**src/rtl/hs_pipe_slice_chain_pkg.sv**
```systemverilog
// hs_pipe_pkg: shared definitions for the handshake slice chain.
//   HS_MODE_*  : per-stage register modes (forward / backward / full skid)
//   hs_st_e    : occupancy state of a fully registered stage
//   hs_lvl_w() : width of the occupancy counter for a given stage count
package hs_pipe_pkg;

  localparam int HS_MODE_FWD  = 0;
  localparam int HS_MODE_BWD  = 1;
  localparam int HS_MODE_FULL = 2;

  typedef enum logic [1:0] {
    ST_EMPTY,
    ST_HALF,
    ST_FULL
  } hs_st_e;

  // Counter must hold 0..2*stages (worst case is the 2-entry mode).
  function automatic int hs_lvl_w(input int stages);
    return $clog2(2 * stages + 1);
  endfunction

endpackage

```
**src/rtl/hs_pipe_slice_chain_stage.sv**
```systemverilog
// hs_pipe_stage: one valid/ready register slice.
//   clk, rst_n            : clock, synchronous active-low reset
//   in_valid_i/in_data_i  : upstream word, in_ready_o back-pressure
//   out_valid_o/out_data_o: downstream word, out_ready_i back-pressure
// MODE selects the registered path: forward (v/d), backward (skid) or both.
module hs_pipe_stage
  import hs_pipe_pkg::*;
#(
  parameter int WORD_WIDTH = 8,
  parameter int MODE       = HS_MODE_FULL
) (
  input  logic                  clk,
  input  logic                  rst_n,
  input  logic                  in_valid_i,
  input  logic [WORD_WIDTH-1:0] in_data_i,
  output logic                  in_ready_o,
  output logic                  out_valid_o,
  output logic [WORD_WIDTH-1:0] out_data_o,
  input  logic                  out_ready_i
);

  if (MODE == HS_MODE_FWD) begin : g_fwd
    logic                  v_q;
    logic [WORD_WIDTH-1:0] d_q;

    // Can refill in the same cycle the held word leaves.
    assign in_ready_o  = !v_q || out_ready_i;
    assign out_valid_o = v_q;
    assign out_data_o  = d_q;

    always_ff @(posedge clk) begin
      if (!rst_n) begin
        v_q <= 1'b0;
        d_q <= '0;
      end else if (in_valid_i && in_ready_o) begin
        v_q <= 1'b1;
        d_q <= in_data_i;
      end else if (v_q && out_ready_i) begin
        v_q <= 1'b0;
      end
    end
  end else if (MODE == HS_MODE_BWD) begin : g_bwd
    logic                  skv_q;
    logic [WORD_WIDTH-1:0] skd_q;

    // Data passes straight through; the skid catches the word offered
    // in the cycle downstream stalls, so ready can be a flop.
    assign in_ready_o  = !skv_q;
    assign out_valid_o = in_valid_i || skv_q;
    assign out_data_o  = skv_q ? skd_q : in_data_i;

    always_ff @(posedge clk) begin
      if (!rst_n) begin
        skv_q <= 1'b0;
        skd_q <= '0;
      end else if (in_valid_i && !skv_q && !out_ready_i) begin
        skv_q <= 1'b1;
        skd_q <= in_data_i;
      end else if (out_valid_o && out_ready_i) begin
        skv_q <= 1'b0;
      end
    end
  end else if (MODE == HS_MODE_FULL) begin : g_full
    hs_st_e                state_q, state_d;
    logic [WORD_WIDTH-1:0] m_q, m_d, sk_q, sk_d;
    logic                  in_hs, out_hs;

    assign in_ready_o  = (state_q != ST_FULL);
    assign out_valid_o = (state_q != ST_EMPTY);
    assign out_data_o  = m_q;
    assign in_hs       = in_valid_i && in_ready_o;
    assign out_hs      = out_valid_o && out_ready_i;

    always_ff @(posedge clk) begin
      if (!rst_n) begin
        state_q <= ST_EMPTY;
        m_q     <= '0;
        sk_q    <= '0;
      end else begin
        state_q <= state_d;
        m_q     <= m_d;
        sk_q    <= sk_d;
      end
    end

    always_comb begin
      state_d = state_q;
      m_d     = m_q;
      sk_d    = sk_q;
      case (state_q)
        ST_EMPTY: if (in_hs) begin
          state_d = ST_HALF;
          m_d     = in_data_i;
        end
        ST_HALF: begin
          if (in_hs && out_hs) begin
            m_d = in_data_i;
          end else if (in_hs) begin
            state_d = ST_FULL;
            sk_d    = in_data_i;
          end else if (out_hs) begin
            state_d = ST_EMPTY;
          end
        end
        ST_FULL: if (out_hs) begin
          state_d = ST_HALF;
          m_d     = sk_q;
        end
        default: state_d = ST_EMPTY;
      endcase
    end
  end else begin : g_bad_mode
    $error("hs_pipe_stage: MODE must be 0, 1 or 2");
  end

endmodule

```
**src/rtl/hs_pipe_slice_chain.sv**
```systemverilog
// hs_pipe_slice_chain: STAGES valid/ready slices in series with occupancy.
//   clk, rst_n              : clock, synchronous active-low reset
//   up_valid/up_data        : producer side, up_ready back-pressure
//   down_valid/down_data    : consumer side, down_ready back-pressure
//   level                   : words currently held in the chain
//   stall_cnt (optional)    : saturating count of down_valid && !down_ready
// Build option: define HS_STALL_CNT_EN to add the stall_cnt port.
module hs_pipe_slice_chain
  import hs_pipe_pkg::*;
#(
  parameter  int WORD_WIDTH = 8,
  parameter  int STAGES     = 2,
  parameter  int MODE       = HS_MODE_FULL,
  localparam int LVL_W      = hs_lvl_w(STAGES)
) (
  input  logic                  clk,
  input  logic                  rst_n,
  input  logic                  up_valid,
  input  logic [WORD_WIDTH-1:0] up_data,
  output logic                  up_ready,
  output logic                  down_valid,
  output logic [WORD_WIDTH-1:0] down_data,
  input  logic                  down_ready,
  output logic [LVL_W-1:0]      level
`ifdef HS_STALL_CNT_EN
  ,
  output logic [15:0]           stall_cnt
`endif
);

  logic             ready_en_q;
  logic             accept_en;
  logic [LVL_W-1:0] level_q;
  logic             up_hs, down_hs;

  // rst_n is folded in so the head is closed in every reset cycle, not
  // just from the edge after reset is first sampled.
  assign accept_en = ready_en_q & rst_n;

  always_ff @(posedge clk) begin
    if (!rst_n) ready_en_q <= 1'b0;
    else        ready_en_q <= 1'b1;
  end

  for (genvar k = 0; k < STAGES; k++) begin : g_st
    logic                  in_v, in_r, out_v, out_r;
    logic [WORD_WIDTH-1:0] in_d, out_d;

    hs_pipe_stage #(
      .WORD_WIDTH (WORD_WIDTH),
      .MODE       (MODE)
    ) u_stage (
      .clk         (clk),
      .rst_n       (rst_n),
      .in_valid_i  (in_v),
      .in_data_i   (in_d),
      .in_ready_o  (in_r),
      .out_valid_o (out_v),
      .out_data_o  (out_d),
      .out_ready_i (out_r)
    );

    if (k == 0) begin : g_head
      // Gate valid too: in pass-through mode an ungated word would reach
      // the output without being counted as accepted.
      assign in_v = up_valid & accept_en;
      assign in_d = up_data;
    end else begin : g_link
      assign in_v = g_st[k-1].out_v;
      assign in_d = g_st[k-1].out_d;
    end

    if (k == STAGES - 1) begin : g_tail
      assign out_r = down_ready;
    end else begin : g_mid
      assign out_r = g_st[k+1].in_r;
    end
  end

  assign up_ready   = g_st[0].in_r & accept_en;
  assign down_valid = g_st[STAGES-1].out_v;
  assign down_data  = g_st[STAGES-1].out_d;

  assign up_hs   = up_valid && up_ready;
  assign down_hs = down_valid && down_ready;

  always_ff @(posedge clk) begin
    if (!rst_n) begin
      level_q <= '0;
    end else if (up_hs && !down_hs) begin
      level_q <= level_q + LVL_W'(1);
    end else if (down_hs && !up_hs) begin
      level_q <= level_q - LVL_W'(1);
    end
  end

  assign level = level_q;

`ifdef HS_STALL_CNT_EN
  logic [15:0] stall_q;

  always_ff @(posedge clk) begin
    if (!rst_n) begin
      stall_q <= '0;
    end else if (down_valid && !down_ready && stall_q != 16'hFFFF) begin
      stall_q <= stall_q + 16'd1;
    end
  end

  assign stall_cnt = stall_q;
`endif

endmodule

```
**config.mk**
```make
export PLATFORM = asap7
export DESIGN_NAME = hs_pipe_slice_chain
export DESIGN_NICKNAME = d
export VERILOG_FILES = /design/src/rtl/hs_pipe_slice_chain_pkg.sv /design/src/rtl/hs_pipe_slice_chain_stage.sv /design/src/rtl/hs_pipe_slice_chain.sv
export SDC_FILE = /design/constraint.sdc
export NUM_CORES = 1
export LEC_CHECK = 0
export BUFFER_PORTS_ARGS = -buffer_cell BUFx3_ASAP7_75t_R
export CAP_MARGIN = 40
export CORE_ASPECT_RATIO = 1.4
export CORE_MARGIN = 1.5
export CORE_UTILIZATION = 56
export CORNER = WC
export DETAILED_ROUTE_END_ITERATION = 8
export GPL_TIMING_DRIVEN = 0
export PLACE_DENSITY = 0.75
export SLEW_MARGIN = 20
export SYNTH_ARGS = -nofsm -noshare
export SYNTH_HDL_FRONTEND = slang
export SYNTH_SLANG_ARGS = --single-unit
```
**constraint.sdc**
```tcl
# times in ps, capacitances in fF
create_clock -name clk -period 480 [get_ports clk]
set_clock_uncertainty 10 [all_clocks]
set_input_delay 96 -clock clk [delete_from_list [all_inputs] [get_ports clk]]
set_output_delay 96 -clock clk [all_outputs]
set_load 5 [all_outputs]
```
==> out/qor.yml, run 1 <==
status: "finished, final reports clean"
cts_tree: "built"
ys_ff_latch: 40
max_freq_mhz: 2180
path_class: "reg -> out"
p_leak_nw: 548
dr.pass1.iters: 2
async_flop_share_pct: 0
io_buffers: 24
cp-start-kind: "register"
syn_area_sq_um: 30.7
initial_core_util_pct: 57.3
drv_slew: 0
grt_pass1_wl_um: 831
regToRegEndpoint: "g_st[0].u_stage.out_data_o[6]"
wirelength_um: 492
setup_viol: 0
root_buffer: "BUFx2"
gp_congestion: 0.501
diodes: 0
route.detailed.drc: 0
synth_warnings: 1
die_height_um: 11.8
crit_required_ps: 374
worstHoldEndpoint: "ready_en_q"
crit_family: "flip-flops"
drive_above_1_share_pct: 46.4
layout.nets: 289
cts_made_buffers: 5
slowest_stage: "DFFHQNx1"
fin_crit_ps: 459
ios: 25
rows: 32
critPathLaunch: "g_st[0].u_stage.g_full.state_q[1]"
path_cells: "INVx1 -> NAND2x1 -> AND3x1 -> BUFx3"
p_total_mw: 0.135
antenna_left: 0
hold_viol_final: 0
clkTransAtPathRegs_ps: 56
end_kind: "primary output"
maxCapViolations: 0
cts_resized: 0
synth_top_area_share_pct: 38.0
worstSkewPairLatency_ps: 81
power.density_nw_per_um2: 3800
hold_depth: 2
grt_use_total_pct: 5.78
grt_start_max_net_pins: 13
area_growth_syn_to_layout_pct: 15.3
hp-class: "in -> reg"
ff2ff_path_depth: 7
hpwl_um: 365
synth_area_leaders: "DFFHQNx1, OA211x2, NAND2x1"
finalCritPeriodShare_pct: 95.6
drt_iter0_markers: 23
relSlewSlack_pct: 73.0
viasPerCell: 5.91
synth_fp_nets: 255
wire_per_inst_um: 1.45
wl_m4_um: 33
ys.flop_type: "DFFHQNx1"
reg2reg_from: "g_st[1].u_stage.g_full.state_q[1]"
synth.distinct_cells: 28
dieArea_sq_um: 109
synth_top_area_cell: "DFFHQNx1"
syn_area_per_cell_sq_um: 0.127
synth_common_cells: "DFFHQNx1, NAND2x1, OA211x2"
m2_length_um: 187
worstMarginPinSlew_ps: 86.2
cp_max_fo: 5
cp.arrival_ps: 353
totalNegativeSetupSlack_ps: 0
regToRegSetupSlack_ps: 28
ys_seq_area_share_pct: 38.0
htree_levels: 2
rsz0062_at_grt: "false"
vdd_ir_drop_max_uv: 931
via_count: 2009
synthCells: 242
cp.buffers_inverters: 2
yosysMostFrequentCell: "DFFHQNx1"
min_from: "rst_n"
die_w_um: 9.26
route.m3.wl_um: 256
grt_pass1_vias: 1978
top_layer: "M5"
cts_max_path_buffers: 2
coreArea_sq_um: 53.7
max_stage_delay_ps: 103
grt-ovfl-total: 0
clkSinkCount: 40
[power by group]
part           total (mW)  internal [mW]  switching [mW]
clock              0.0349        0.00985          0.0251
combinational      0.0181        0.00885         0.00880
sequential         0.0816         0.0796         0.00190
total               0.135         0.0983          0.0358
[registers in the layout, indices dropped and copies added, names as in the netlist]
register / cells
g_st.u_stage.g_full.sk_q: 16
g_st.u_stage.g_full.state_q: 4
g_st.u_stage.out_data_o: 16
level: 3
ready_en_q: 1
[how the worst max path moves through the flow]
stage,to,slack [ps],cells past startpoint
6_report,up_ready,21,4
5_1_grt,up_ready,5,4
4_1_cts,up_ready,2,4
3_5_place_dp,level[2],-1,10
3_3_place_gp,level[2],1,10
2_1_floorplan,level[2],37,7
[final cells by class]
type	instances	area, sq um
Buffer	32	3.40
Clock buffer	5	0.365
Clock inverter	2	0.146
Fill cell	304	18.2
Inverter	28	1.28
Multi-Input combinational cell	142	14.4
Sequential cell	40	11.7
Tap cell	64	1.87
Timing Repair Buffer	27	2.32
[routing by layer]
metal	vias to the layer above	track usage (%)
M1	855	-
M2	1066	10.9
M3	73	12.8
M4	15	2.33
M5	0	1.97
M6	0	0
M7	-	0
[layout by cell type (no fill, tap or decap), types with 3 or more instances in the layout]
cell / synthesis / routed
INVx1: 25 / 25
AND2x2: 5 / 5
AO32x1: 3 / 3
BUFx6f: 11 / 11
BUFx2: 15 / 23
OA211x2: 32 / 32
INVx3: 1 / 3
OR3x1: 6 / 6
BUFx3: 5 / 29
AND3x1: 6 / 6
NOR2x1: 17 / 17
OA21x2: 19 / 19
AO21x1: 3 / 3
NAND2x1: 38 / 38
DFFHQNx1: 40 / 40
[timing repair]
item / CTS / global route
endpoints found under the setup margin: 0 / 1
hold buffers: 1 / 0
setup buffers: 0 / 2
endpoints found under the hold margin: 1 / 0
[kinds of logic (layout without fill, tap and decap cells)]
| group | count (synthesis) | after routing | share of synthesized area, % |
|---|---|---|---|
| flops | 40 | 40 | 38.0 |
| buf+inv | 60 | 94 | 15.2 |
| xor+xnor | 1 | 1 | 0.522 |
| simple gates | 76 | 76 | 21.8 |
| fa+ha+maj | 1 | 1 | 0.664 |
| compound gates | 64 | 64 | 23.8 |
[through the flow]
step | hold slack (ps) | cell area (sq um) | util (%) | cells | setup slack [ps]
2_1_floorplan | 70.0 | 30.7 | - | 242 | 36.7
3_3_place_gp | 84.2 | 34.7 | 64.6 | 330 | 1.47
3_5_place_dp | 86.4 | 34.7 | 64.6 | 330 | -1.19
4_1_cts | 24.6 | 35.3 | 65.7 | 338 | 2.44
5_1_grt | 21.1 | 35.4 | 66.0 | 340 | 5.35
6_report | 26.3 | 35.4 | 66.0 | 340 | 21.1
[worst reg2reg max path, stage delays in order, from the launching register on]
cell and delay (ps):
DFFHQNx1 119, INVx2 25, NAND2x1 27, BUFx6f 42, AO32x1 67, BUFx3 61
OA211x2 50, OA21x2 31
Note: power is estimated with default switching activity, not from simulation.
==> run 2: changes to the inputs <==
--- a/config.mk
+++ b/config.mk
@@ -7,7 +7,6 @@
 export LEC_CHECK = 0
 export BUFFER_PORTS_ARGS = -buffer_cell BUFx3_ASAP7_75t_R
 export CAP_MARGIN = 40
-export CORE_ASPECT_RATIO = 1.4
 export CORE_MARGIN = 1.5
 export CORE_UTILIZATION = 56
 export CORNER = WC
==> out/qor.yml, run 2 (synthesis gave the netlist of run 1 again) <==
status: "finished, final reports clean"
area_growth_syn_to_layout_pct: 14.4
ios: 25
dieArea_sq_um: 108
layout.cells.non_filler: 328
layout_commonest_cell: "DFFHQNx1"
m2_length_um: 218
drt_iter0_markers: 38
worstSkewPairLatency_ps: 80
combPwrFrac_pct: 12.9
viasPerCell: 6.21
die_height_um: 10.4
hpwl_um: 371
dr.pass1.iters: 4
maxCapViolations: 0
cts_max_path_buffers: 2
rows: 26
power_frac_seq_pct: 58.2
initial_core_util_pct: 59.6
place_inst: 318
clkSinkCount: 40
dp_slack_ps: -2.99
wirelength_um: 506
cts_resized: 0
cts_made_buffers: 5
setup_viol: 0
crit_required_ps: 374
htree_levels: 2
power.density_nw_per_um2: 3990
drv_slew: 0
cts_tree: "built"
gp_congestion: 0.522
netSwitchingFraction_pct: 25.9
grt_start_max_net_pins: 13
finalCritPeriodShare_pct: 95.9
fin_crit_ps: 460
slowest_stage: "DFFHQNx1"
grt_pass1_wl_um: 839
grt_pass1_vias: 1885
die_w_um: 10.4
hp-class: "in -> reg"
layout.nets: 288
route.detailed.drc: 0
path_class: "reg -> out"
vdd_ir_drop_max_uv: 1070
seq_area_sq_um: 11.7
cp_max_fo: 5
internal_power_mw: 0.103
wl_m4_um: 37
p_switching_mw: 0.0363
grt_use_total_pct: 5.83
max_stage_delay_ps: 104
grt-ovfl-total: 0
pwr-share-clk_pct: 28.9
hold_viol_final: 0
max_freq_mhz: 2170
p_total_mw: 0.140
path_cells: "INVx1 -> NAND2x1 -> AND3x1 -> BUFx3"
multi_input_area_sq_um: 14.4
root_buffer: "BUFx2"
cp.arrival_ps: 354
worstMarginPinSlew_ps: 88.8
worst_slack_ps: 19.9
mostFrequentLayoutCells: "DFFHQNx1, NAND2x1, OA211x2, BUFx3, INVx1"
drive_above_1_share_pct: 46.4
antenna_left: 0
fillers: 329
rsz0062_at_grt: "false"
diodes: 0
route.m3.wl_um: 234
relSlewSlack_pct: 72.2
p_leak_nw: 549
clkTransAtPathRegs_ps: 54
io_buffers: 24
end_kind: "primary output"
cp-start-kind: "register"
wire_per_inst_um: 1.54
coreArea_sq_um: 51.6
via_count: 2038
## run 2: cell count changes in the layout (fill, tap and decap cells not counted), sizes merged
cell / delta
BUF: +1
INV: -1
## run 2: power groups by stage
| stage | logic [mW] | registers (mW) | clock network [mW] |
|---|---|---|---|
| CTS | 0.0182 | 0.0817 | 0.0409 |
| floorplan | 0.0134 | 0.0848 | 0 |
| finish | 0.0181 | 0.0817 | 0.0406 |
| global route | 0.0189 | 0.0819 | 0.0438 |
| global placement | 0.0179 | 0.0850 | 0 |
| detailed placement | 0.0180 | 0.0850 | 0 |
## run 2: what timing repair did
| item | CTS | global route |
|---|---|---|
| endpoints found under the hold margin | 1 | 0 |
| hold buffers | 1 | 0 |
| setup buffers | 0 | 1 |
| setup endpoints to repair | 0 | 1 |
## run 2: worst paths after layout
| kind | start | endpoint | slack, ps | cells past startpoint |
|---|---|---|---|---|
| min reg2reg | level[2] | level[2] | 84 | 2 |
| min | rst_n | ready_en_q | 28 | 2 |
| max reg2reg | g_st[1].u_stage.g_full.state_q[1] | g_st[0].u_stage.out_data_o[5] | 33 | 7 |
| max | g_st[0].u_stage.g_full.state_q[1] | up_ready | 20 | 4 |
## run 2: worst max-delay path, delay by kind of cell (launching register included)
kind	cells	cell delay, ps
buffers and inverters	2	78
and+or+nand+nor	2	92
DFF	1	104
## run 2: layout make-up
type	count	share of cell area (%)
Multi-Input combinational cell	142	40.9
Clock buffer	7	1.70
Sequential cell	40	33.2
Inverter	28	3.65
Tap cell	52	4.31
Buffer	32	9.66
Timing Repair Buffer	26	6.39
Clock inverter	1	0.207
## run 2: layer usage
layer | GRT usage (%) | part of all wire (%)
M3 | 11.3 | 46
M4 | 2.24 | 7.3
M2 | 13.0 | 43
M7 | 0 | 0
M5 | 1.94 | 3.2
M6 | 0 | 0
## run 2: stage by stage
stage | instance area (sq um) | hold WS (ps) | util (%) | setup TNS (ps)
global placement | 34.3 | 84.2 | 66.6 | -0.0314
finish | 35.2 | 27.6 | 68.2 | 0
CTS | 35.1 | 25.1 | 68.0 | 0
detailed placement | 34.3 | 85.3 | 66.6 | -2.99
floorplan | 30.7 | 70.0 | - | 0
global route | 35.2 | 21.0 | 68.2 | 0
